[config.mk]
export PLATFORM = asap7
export DESIGN_NAME = lane_handshake_responder
export DESIGN_NICKNAME = d
export VERILOG_FILES = /design/src/rtl/lane_handshake_responder.sv
export SDC_FILE = /design/constraint.sdc
export NUM_CORES = 1
export LEC_CHECK = 0
export BUFFER_PORTS_ARGS = -buffer_cell BUFx4_ASAP7_75t_R
export CAP_MARGIN = 20
export CELL_PAD_IN_SITES_DETAIL_PLACEMENT = 0
export CELL_PAD_IN_SITES_GLOBAL_PLACEMENT = 2
export CORE_MARGIN = 1
export CORE_UTILIZATION = 37
export CORNER = TC
export DETAILED_ROUTE_END_ITERATION = 10
export PLACE_DENSITY_LB_ADDON = 0.2
export SETUP_SLACK_MARGIN = 10.0
export SLEW_MARGIN = 20
export SYNTH_ARGS = -nofsm -noshare
export SYNTH_HDL_FRONTEND = slang
export SYNTH_SLANG_ARGS = --single-unit
[constraint.sdc]
# times in ps, capacitances in fF
create_clock -name CLK -period 310 [get_ports CLK]
set_clock_uncertainty 10 [all_clocks]
set_input_delay 46.5 -clock CLK [delete_from_list [all_inputs] [get_ports CLK]]
set_output_delay 46.5 -clock CLK [all_outputs]
set_load 3 [all_outputs]
[src/rtl/lane_handshake_responder.sv]
// rtl/lane_handshake_responder.sv - far-end 4-lane round-robin 4-phase handshake responder
// All outputs are registered; y is a one-hot of the served lane while in ACK.
module lane_handshake_responder #(
   parameter int LATENCY   = 2,
   parameter int CNT_WIDTH = 8
) (
   input  logic                 CLK,
   input  logic                 RESET,
   input  logic                 I_0_x,
   output logic                 I_0_y,
   input  logic                 I_1_x,
   output logic                 I_1_y,
   input  logic                 I_2_x,
   output logic                 I_2_y,
   input  logic                 I_3_x,
   output logic                 I_3_y,
   output logic                 busy,
   output logic [1:0]           grant,
   output logic [CNT_WIDTH-1:0] done_count,
   output logic                 proto_err
);

   typedef enum logic [1:0] {IDLE, WAIT, ACK} state_t;

   state_t               state, state_nx;
   logic [1:0]           g, g_nx;
   logic [1:0]           ptr, ptr_nx;
   logic [3:0]           cnt, cnt_nx;
   logic [CNT_WIDTH-1:0] done_nx;
   logic                 err_nx;
   logic [3:0]           x;
   logic [3:0]           y_q, y_nx;
   logic                 found;
   logic [1:0]           pick, idx;

   assign x = {I_3_x, I_2_x, I_1_x, I_0_x};

   always_comb begin
      state_nx = state;
      g_nx     = g;
      ptr_nx   = ptr;
      cnt_nx   = cnt;
      done_nx  = done_count;
      err_nx   = proto_err;
      found    = 1'b0;
      pick     = ptr;
      idx      = ptr;

      // Round-robin scan starting at ptr; first requesting lane wins.
      for (int i = 0; i < 4; i++) begin
         idx = ptr + 2'(i);
         if (!found && x[idx]) begin
            found = 1'b1;
            pick  = idx;
         end
      end

      case (state)
         IDLE: begin
            if (found) begin
               g_nx = pick;
               if (LATENCY == 0) begin
                  state_nx = ACK;
               end else begin
                  state_nx = WAIT;
                  cnt_nx   = 4'(LATENCY - 1);
               end
            end
         end
         WAIT: begin
            if (!x[g]) begin
               state_nx = IDLE;
               err_nx   = 1'b1;
               ptr_nx   = g + 2'd1;
            end else if (cnt == 4'd0) begin
               state_nx = ACK;
            end else begin
               cnt_nx = cnt - 4'd1;
            end
         end
         ACK: begin
            if (!x[g]) begin
               state_nx = IDLE;
               ptr_nx   = g + 2'd1;
               done_nx  = done_count + CNT_WIDTH'(1);
            end
         end
         default: state_nx = IDLE;
      endcase

      y_nx = 4'b0000;
      if (state_nx == ACK) begin
         y_nx[g_nx] = 1'b1;
      end
   end

   always_ff @(posedge CLK) begin
      if (RESET) begin
         state      <= IDLE;
         g          <= 2'd0;
         ptr        <= 2'd0;
         cnt        <= 4'd0;
         done_count <= '0;
         proto_err  <= 1'b0;
         y_q        <= 4'b0000;
         busy       <= 1'b0;
         grant      <= 2'd0;
      end else begin
         state      <= state_nx;
         g          <= g_nx;
         ptr        <= ptr_nx;
         cnt        <= cnt_nx;
         done_count <= done_nx;
         proto_err  <= err_nx;
         y_q        <= y_nx;
         busy       <= (state_nx != IDLE);
         grant      <= (state_nx == IDLE) ? 2'd0 : g_nx;
      end
   end

   assign I_0_y = y_q[0];
   assign I_1_y = y_q[1];
   assign I_2_y = y_q[2];
   assign I_3_y = y_q[3];

endmodule

==> results of run 1 <==
layer usage:
| metal | wire (um) | global-route usage, % | vias to the layer above | part of all wire [%] |
|---|---|---|---|---|
| M7 | 0 | 0 | - | 0 |
| M6 | 0 | 0 | 0 | 0 |
| M5 | 8 | 1.47 | 0 | 2.4 |
| M4 | 18 | 1.83 | 11 | 5.5 |
| M3 | 164 | 10.4 | 39 | 50 |
| M2 | 138 | 10.5 | 716 | 42 |
| M1 | - | - | 562 | - |
path summary, 6_finish.rpt:
check / startpoint / endpoint / slack, ps
hold / removal: RESET / cnt[1]$_SDFFE_PP0P_ / 19
hold reg to reg: done_count[4]$_SDFFE_PP0P_ / done_count[4]$_SDFFE_PP0P_ / 46
setup reg to reg: g[1]$_SDFF_PP0_ / cnt[2]$_SDFFE_PP0P_ / 36
setup / recovery: g[1]$_SDFF_PP0_ / cnt[2]$_SDFFE_PP0P_ / 36
registers in the layout, indices dropped and copies added, names as in the netlist:
register and flops:
done_count 8, cnt 4, y_q 4, g 2, grant 2, ptr 2, state 2, busy 1
proto_err 1
kinds of logic after synthesis:
kind of cell	after synthesis	synth area share, %
buf+inv	39	11.7
xor+xnor	6	4.80
flops	26	37.8
simple gates	54	26.2
compound gates	33	19.5
layout by cell type (no fill, tap or decap), types with 2 or more instances in the layout:
cell and n:
AND2x2 10, AND3x1 8, AND3x2 5, AND4x1 4, AO21x1 9, AO22x1 2
AOI21x1 3, BUFx2 4, BUFx3 2, BUFx4 21, DFFHQNx1 26, INVx1 30
NAND2x1 5, NOR2x1 6, OA211x2 7, OA21x2 3, OAI21x1 2, OR3x1 10
OR4x1 2, XNOR2x2 4, XOR2x2 2
worst min-delay path, delay by kind of cell:
kind	cells	cell delay (ps)
buffers and inverters	2	42
AO/OA/AOI/OAI	1	11
repair_timing:
action	4_1_cts	5_1_grt
hold endpoints to repair	0	1
setup endpoints to repair	0	0
hold buffers	0	1
metrics by stage:
step           total power, mW  hold WS, ps  setup WS (ps)  util (%)  cells
2_1_floorplan            0.192         44.6           49.4         -    158
3_3_place_gp             0.199         46.5           30.8      44.6    224
3_5_place_dp             0.199         47.5           30.9      44.6    224
4_1_cts                  0.242         2.43           36.3      45.3    228
5_1_grt                  0.249         16.1           29.6      45.4    229
6_report                 0.241         18.7           36.5      45.4    229
layout make-up:
class | count | area [sq um] | area share [%]
Sequential cell | 26 | 7.58 | 32.6
Clock buffer | 4 | 0.335 | 1.44
Timing Repair Buffer | 24 | 2.39 | 10.3
Multi-Input combinational cell | 93 | 10.1 | 43.5
Tap cell | 52 | 1.52 | 6.52
Inverter | 30 | 1.31 | 5.64
power by group:
group / leakage [nW] / internal, mW / switching (mW) / total, mW
clock network: 0.341 / 0.0159 / 0.0304 / 0.0463
logic: 14.8 / 0.0355 / 0.0385 / 0.0740
registers: 5.76 / 0.112 / 0.00898 / 0.120
==> qor.csv, run 1 <==
stage,metric,value,unit
timing,Rel. slew slack,75.5,%
synth,"Warnings, synthesis",1,
clock_tree,CTS Sinks,26,
clock_tree,clk buf depth,2,
min_path,Worst Hold Depth,3,
timing,final-report max-slew violation count,0,
place,RePlAce Congestion,0.518,
worst_setup_path,slowest CP cell,DFFHQNx1,
place,placed cell areas,22.8,sq um
synth,top-count cell post-synth,INVx1,
drt,DRT Pass-1 Iters,3,
drt,vias per cell,5.80,
clock_tree,setup bufs post-CTS,0,
worst_setup_path,"slowest stage delay, CP",85,ps
layout,ant diodes,0,
grt,largest net degree at the start of global routing,15,
layout,Layout area overhead,16.0,%
floorplan,# IOs,22,
layout,nets@finish,184,
drt,antenna-violating nets left,0,
clock_tree,clock root buffer,BUFx2,
synth,asr flop ratio synth,0,%
worst_setup_path,Crit. path cell count,5,
grt,grt total ovfl,0,
floorplan,CORE AREA,51.2,sq um
timing,final worst path period share,88.2,%
layout,fraction of layout cells with a size suffix above 1,35.6,%
synth,largest cells by area after synthesis,"DFFHQNx1, INVx1, AND2x2",
synth,Post-synth top flop,DFFHQNx1,
power,pwr dens,10400,nW/um^2
clock_tree,H-tree depth,1,
timing,setup TNS,0,ps
power,VDD IR max,1640,uV
worst_setup_path,crit path DAT,303,ps
synth,syn avg cell area,0.127,sq um
synth,cells after synthesis,158,
layout,FILL cells,292,
timing,endpoints failing setup,0,
synth,Mapped Area,20.0,sq um
synth,largest area contributor in the netlist,DFFHQNx1,
worst_setup_path,Critical Path RT,340,ps
worst_setup_path,Buf/Inv on CP,0,
timing,Final Hold Fails,0,
floorplan,die height,9.36,um
timing,final critical-path required period,274,ps
clock_tree,CTS Buf Count,3,
synth,post-synthesis sequential area ratio,37.8,%
floorplan,Starting Density,39.2,%
clock_tree,CTS tree,done,
synth,number of distinct library cells after synthesis,32,
worst_setup_path,crit start category,register,
floorplan,Die Footprint,87.6,sq um
grt,first-pass GRT wire length,566,um
clock_tree,"CTS clk-pin slew, worst paths",45,ps
place,# port buffers,21,
place,DP HPWL,260,um
min_path,Worst Hold Class,in -> reg,
worst_setup_path,Setup CP Type,reg -> reg,
synth,post-synth top area share,37.8,%
power,Leak,20.9,nW
grt,number of global-route vias before repair,1254,
flow_run,Max Cap Violations,0,
synth,Syn Nets,164,
run_status,status,completed,
synth,synthesized flop and latch total,26,
drt,DRC violations left,0,
drt,routed len/inst,1.44,um
drt,routed wire length,330,um
worst_setup_path,crit-path cells,NAND2x1 > OA211x2 > OR3x1 > XOR2x2 > AND3x1,
clock_tree,Worst-Skew Late Latency,51,ps
worst_setup_path,Crit. End Element,register,
worst_setup_path,critical path's top delay family,flip-flops,
worst_setup_path,Worst Reg2Reg Path Length in Cells,5,
worst_setup_path,CP max FO,8,
drt,routed vias,1328,
layout,post-route cell area,23.3,sq um
clock_tree,Post-CTS Resized,0,
floorplan,Horiz. Die Dim,9.36,um
floorplan,FP Rows,26,
timing,Tightest Pin Transition,78.5,ps
drt,number of DRC markers in iteration 0,10,
synth,"top cells by count, synth","INVx1, DFFHQNx1, AND2x2, OR3x1, AO21x1",
timing,RSZ-0062 raised after global routing,false,
timing,Fmax,3660,MHz
grt,All-Layer GR Usage,5.00,%
Power figures use the tool's default switching activity.
==> inputs of run 2 (changes only) <==
Settings changed: BUFFER_PORTS_ARGS -buffer_cell BUFx4_ASAP7_75t_R to -buffer_cell BUFx2_ASAP7_75t_R, REMOVE_ABC_BUFFERS set to 1.
==> run 2 against run 1 <==
  * Global-route usage fell by 0.25 points
  * Setup slack worse by 2.7 ps
  * Sequential power is essentially flat
  * Clock-buffer cell count shrank 1
  * Critical path type unchanged
  * Critical endpoint is now done_count[3]$_SDFFE_PP0P_
  * Largest cell class unchanged
==> qor.csv, run 2 (synthesis gave the netlist of run 1 again) <==
stage,metric,value,unit
clock_tree,H-tree depth,1,
min_path,Worst Hold Class,in -> reg,
layout,post-route cell area,22.5,sq um
layout,FILL cells,275,
run_status,status,completed,
layout,fraction of layout cells with a size suffix above 1,35.2,%
flow_run,Max Cap Violations,0,
drt,routed len/inst,1.45,um
min_path,min-delay src,RESET,
timing,Tightest Pin Transition,77.5,ps
timing,RSZ-0062 raised after global routing,false,
drt,number of DRC markers in iteration 0,30,
timing,setup TNS,0,ps
timing,Fmax,3620,MHz
clock_tree,CTS Buf Count,3,
drt,routed wire length,330,um
clock_tree,CTS Sinks,26,
grt,number of global-route vias before repair,1181,
place,RePlAce Congestion,0.519,
timing,endpoints failing setup,0,
timing,Rel. slew slack,75.8,%
layout,"commonest non-fill, non-tap cell in the layout",INVx1,
worst_setup_path,FF-to-FF End,done_count[3]$_SDFFE_PP0P_,
place,placed cell areas,22.2,sq um
drt,M2 wire length,137,um
place,# port buffers,21,
layout,ant diodes,0,
worst_setup_path,crit path DAT,308,ps
floorplan,Die Footprint,87.6,sq um
drt,M3 WL post-DR,155,um
clock_tree,clock root buffer,BUFx2,
grt,first-pass GRT wire length,531,um
worst_setup_path,Crit. End Element,register,
clock_tree,setup bufs post-CTS,0,
drt,WL M4,22,um
worst_setup_path,r2r startpoint,g[1]$_SDFF_PP0_,
place,placed cells,224,
min_path,Worst Hold Depth,2,
clock_tree,"CTS clk-pin slew, worst paths",46,ps
drt,DRT Pass-1 Iters,2,
grt,All-Layer GR Usage,4.75,%
power,pwr dens,10400,nW/um^2
layout,Layout area overhead,12.4,%
drt,routed vias,1333,
layout,"Core Util, Final",44.0,%
worst_setup_path,Setup CP Type,reg -> reg,
power,Leak,19.1,nW
layout,max reg flops,8,
timing,final critical-path required period,276,ps
drt,antenna-violating nets left,0,
grt,grt total ovfl,0,
floorplan,Horiz. Die Dim,9.36,um
floorplan,CORE AREA,51.2,sq um
drt,DRC violations left,0,
worst_setup_path,Worst Reg2Reg Path Length in Cells,5,
floorplan,# IOs,22,
drt,vias per cell,5.85,
clock_tree,CTS Hold Bufs,0,
clock_tree,clk buf depth,2,
layout,register name with the most flops,done_count,
worst_setup_path,CP max FO,8,
clock_tree,Worst-Skew Late Latency,52,ps
power,VDD IR max,2180,uV
worst_setup_path,crit start category,register,
power,total power draw,235,uW
timing,Final Hold Fails,0,
timing,final-report max-slew violation count,0,
layout,fin cells,228,
layout,nets@finish,183,
layout,most frequent cells in the layout,"INVx1, DFFHQNx1, BUFx2",
timing,final worst path period share,89.1,%
clock_tree,CTS tree,done,
worst_setup_path,r2r setup slk,34,ps
min_path,worst hold endpoint,cnt[1]$_SDFFE_PP0P_,
floorplan,die height,9.36,um
floorplan,Starting Density,39.2,%
floorplan,FP Rows,26,
grt,largest net degree at the start of global routing,16,
layout,Top Registers,"done_count (8), cnt (4), y_q (4)",
clock_tree,Post-CTS Resized,0,
place,DP HPWL,262,um
worst_setup_path,Critical Path RT,342,ps
## run 2: cell types whose count changed in the layout (fill, tap and decap cells not counted), sizes merged
| cell | previous run | this run |
|---|---|---|
| INV | 30 | 31 |
| BUF | 28 | 26 |
## run 2: final cells by class
class	count	area, sq um	share of cell area (%)
multi-input cells	93	10.1	44.9
flip-flops and latches	26	7.58	33.7
repair buffers	23	1.71	7.57
well taps	52	1.52	6.73
inverters	30	1.31	5.83
clock buffers	3	0.219	0.971
clock inverters	1	0.0729	0.324
## run 2: through the flow
step | setup slack, ps | hold slack, ps
2_1_floorplan | 42.5 | 31.2
3_3_place_gp | 39.6 | 46.6
3_5_place_dp | 37.0 | 46.5
4_1_cts | 34.1 | 3.90
5_1_grt | 26.7 | 3.72
6_report | 33.8 | 2.25
## run 2: worst max-delay path: stages, from the launching register on
cell	delay, ps
DFFHQNx1	85
NAND2x1	14
OA211x2	50
OA211x2	48
NAND3x1	27
AND3x2	31
## run 2: per-layer routing
metal  track usage (%)  vias to the layer above  part of all wire, %
M1                   -                      560                    -
M2                10.4                      709                   42
M3                8.93                       48                   47
M4                2.02                       16                  6.7
M5                1.86                        0                  4.2
M6                   0                        0                    0
M7                   0                        -                    0
## run 2: worst max path at each step
| stage | slack (ps) | cells past startpoint | start | to |
|---|---|---|---|---|
| floorplan | 42 | 5 | state[1]$_SDFF_PP0_ | cnt[2]$_SDFFE_PP0P_ |
| global placement | 40 | 5 | g[1]$_SDFF_PP0_ | done_count[3]$_SDFFE_PP0P_ |
| detailed placement | 37 | 6 | I_0_x | y_q[2]$_SDFF_PP0_ |
| CTS | 34 | 5 | g[1]$_SDFF_PP0_ | done_count[3]$_SDFFE_PP0P_ |
| global route | 27 | 5 | g[1]$_SDFF_PP0_ | done_count[3]$_SDFFE_PP0P_ |
| finish | 34 | 5 | g[1]$_SDFF_PP0_ | done_count[3]$_SDFFE_PP0P_ |
## run 2: where the power goes
| group | internal, mW | total, mW | leakage (nW) | switching (mW) |
|---|---|---|---|---|
| combinational | 0.0328 | 0.0713 | 13.1 | 0.0385 |
| clock | 0.0115 | 0.0431 | 0.281 | 0.0316 |
| sequential | 0.111 | 0.120 | 5.76 | 0.00888 |
==> inputs of run 3 (changes only) <==
==> constraint.sdc (replaced) <==
# times in ps, capacitances in fF
create_clock -name CLK -period 310 [get_ports CLK]
set_clock_uncertainty 10 [all_clocks]
set_input_delay 15.5 -clock CLK [delete_from_list [all_inputs] [get_ports CLK]]
set_output_delay 15.5 -clock CLK [all_outputs]
set_load 3 [all_outputs]
==> run 3 against run 2 <==
  * Sequential share of layout area fell by 0.45 points
  * Global-route usage rose by 0.34 points
  * Via count rose by 2.5%
  * Register-to-register slack improved by 3 ps
  * Setup slack improved by 2.9 ps
  * Critical endpoint unchanged
  * Highest routed layer unchanged
  * Combinational power rose by 4.1%
  * Utilization rose by 0.60 points
  * Clock power fell by 2%
  * Largest cell class unchanged
==> qor.csv, run 3 (synthesis gave the netlist of run 1 again) <==
stage,metric,value,unit
timing,final worst path period share,88.2,%
timing,Fmax,3660,MHz
clock_tree,Worst-Skew Late Latency,51,ps
worst_setup_path,FF-to-FF End,done_count[3]$_SDFFE_PP0P_,
layout,FILL cells,268,
min_path,Worst Hold Class,in -> reg,
worst_setup_path,cell repeated most along the worst path,OA211x2,
clock_tree,H-tree depth,1,
clock_tree,setup bufs post-CTS,0,
clock_tree,CTS Sinks,26,
min_path,min-delay src,RESET,
worst_setup_path,Buf/Inv on CP,0,
flow_run,Max Cap Violations,0,
clock_tree,clk buf depth,2,
worst_setup_path,slowest CP cell,DFFHQNx1,
worst_setup_path,crit start category,register,
grt,number of global-route vias before repair,1264,
layout,ant diodes,0,
grt,grt total ovfl,0,
layout,max reg flops,8,
layout,fin cells,232,
layout,nets@finish,187,
layout,Top Registers,"done_count (8), cnt (4), y_q (4)",
clock_tree,"CTS clk-pin slew, worst paths",47,ps
drt,routed len/inst,1.50,um
worst_setup_path,Crit. End Element,register,
drt,DRC violations left,0,
place,# port buffers,21,
layout,"commonest non-fill, non-tap cell in the layout",INVx1,
worst_setup_path,r2r startpoint,g[1]$_SDFF_PP0_,
drt,routed wire length,348,um
grt,All-Layer GR Usage,5.09,%
grt,largest net degree at the start of global routing,16,
worst_setup_path,Crit. Startpoint,g[1]$_SDFF_PP0_,
floorplan,FP Rows,26,
timing,endpoints failing setup,0,
timing,Final Hold Fails,0,
place,RePlAce Congestion,0.509,
floorplan,die height,9.36,um
power,pwr dens,10400,nW/um^2
layout,most frequent cells in the layout,"INVx1, BUFx2, DFFHQNx1",
timing,final critical-path required period,273,ps
worst_setup_path,"slowest stage delay, CP",85,ps
drt,number of DRC markers in iteration 0,10,
drt,routed vias,1366,
drt,DRT Pass-1 Iters,2,
worst_setup_path,Worst Reg2Reg Path Length in Cells,5,
clock_tree,Post-CTS Resized,0,
layout,Layout area overhead,13.9,%
worst_setup_path,crit path DAT,306,ps
min_path,worst hold endpoint,done_count[4]$_SDFFE_PP0P_,
clock_tree,CTS Buf Count,3,
drt,antenna-violating nets left,0,
run_status,status,completed,
clock_tree,CTS tree,done,
worst_setup_path,CP max FO,8,
place,DP HPWL,266,um
timing,Rel. slew slack,76.3,%
floorplan,CORE AREA,51.2,sq um
power,Leak,19.5,nW
worst_setup_path,Setup CP Type,reg -> reg,
floorplan,# IOs,22,
clock_tree,clock root buffer,BUFx2,
timing,Tightest Pin Transition,75.8,ps
floorplan,Die Footprint,87.6,sq um
floorplan,Starting Density,39.2,%
worst_setup_path,crit-path cells,NAND2x1 > OA211x2 > OA211x2 > NAND3x1 > AND3x2,
worst_setup_path,Critical Path RT,342,ps
worst_setup_path,critical path's top delay family,compound AO/OA/AOI/OAI gates,
layout,fraction of layout cells with a size suffix above 1,36.7,%
layout,register name with the most flops,done_count,
power,VDD IR max,2060,uV
timing,setup TNS,0,ps
min_path,Worst Hold Depth,5,
timing,RSZ-0062 raised after global routing,false,
worst_setup_path,r2r setup slk,37,ps
layout,FF+latch area,7.58,sq um
grt,first-pass GRT wire length,576,um
floorplan,Horiz. Die Dim,9.36,um
place,placed cells,225,
timing,final-report max-slew violation count,0,
layout,area of the multi-input gates,10.1,sq um
drt,vias per cell,5.89,
## run 3: timing repair
action	CTS	global route
hold buffers	3	0
hold endpoints to repair	10	0
setup endpoints to repair	0	0
## run 3: how the worst max path moves through the flow
stage,slack [ps],end,cells after the start
floorplan,42,cnt[2]$_SDFFE_PP0P_,5
global placement,42,done_count[3]$_SDFFE_PP0P_,5
detailed placement,39,done_count[3]$_SDFFE_PP0P_,5
CTS,37,done_count[3]$_SDFFE_PP0P_,5
global route,29,done_count[3]$_SDFFE_PP0P_,5
finish,37,done_count[3]$_SDFFE_PP0P_,5
## run 3: cell type report
| class | instances | area share, % |
|---|---|---|
| clock inverters | 1 | 0.319 |
| inverters | 30 | 5.75 |
| flip-flops and latches | 26 | 33.2 |
| well taps | 52 | 6.64 |
| repair buffers | 27 | 8.81 |
| clock buffers | 3 | 0.958 |
| multi-input cells | 93 | 44.3 |
## run 3: routing by layer
metal | wire (um) | track usage, % | vias to the layer above
M3 | 160 | 9.54 | 64
M6 | 0 | 0 | 0
M4 | 28 | 2.30 | 19
M2 | 141 | 11.0 | 715
M7 | 0 | 0 | -
M1 | - | - | 568
M5 | 17 | 2.06 | 0
## run 3: per-stage QoR
stage	instance area, sq um	worst slack, ps	total power, mW	util, %	hold slack [ps]
4_1_cts	22.8	36.9	0.238	44.6	6.59
3_3_place_gp	22.3	41.7	0.198	43.6	36.7
5_1_grt	22.8	28.6	0.245	44.6	7.86
2_1_floorplan	19.0	42.5	0.183	-	0.209
3_5_place_dp	22.3	38.9	0.198	43.6	37.2
6_report	22.8	36.6	0.236	44.6	5.46
## run 3: power breakdown
group / switching (mW) / internal, mW
Sequential: 0.00824 / 0.111
Clock: 0.0309 / 0.0115
Combinational: 0.0403 / 0.0340
Total: 0.0794 / 0.157
## run 3: worst register-to-register path, delay by kind of cell (launching register included)
family | cells | stage delay, ps
compound gates | 2 | 99
simple gates | 3 | 71
flops | 1 | 85
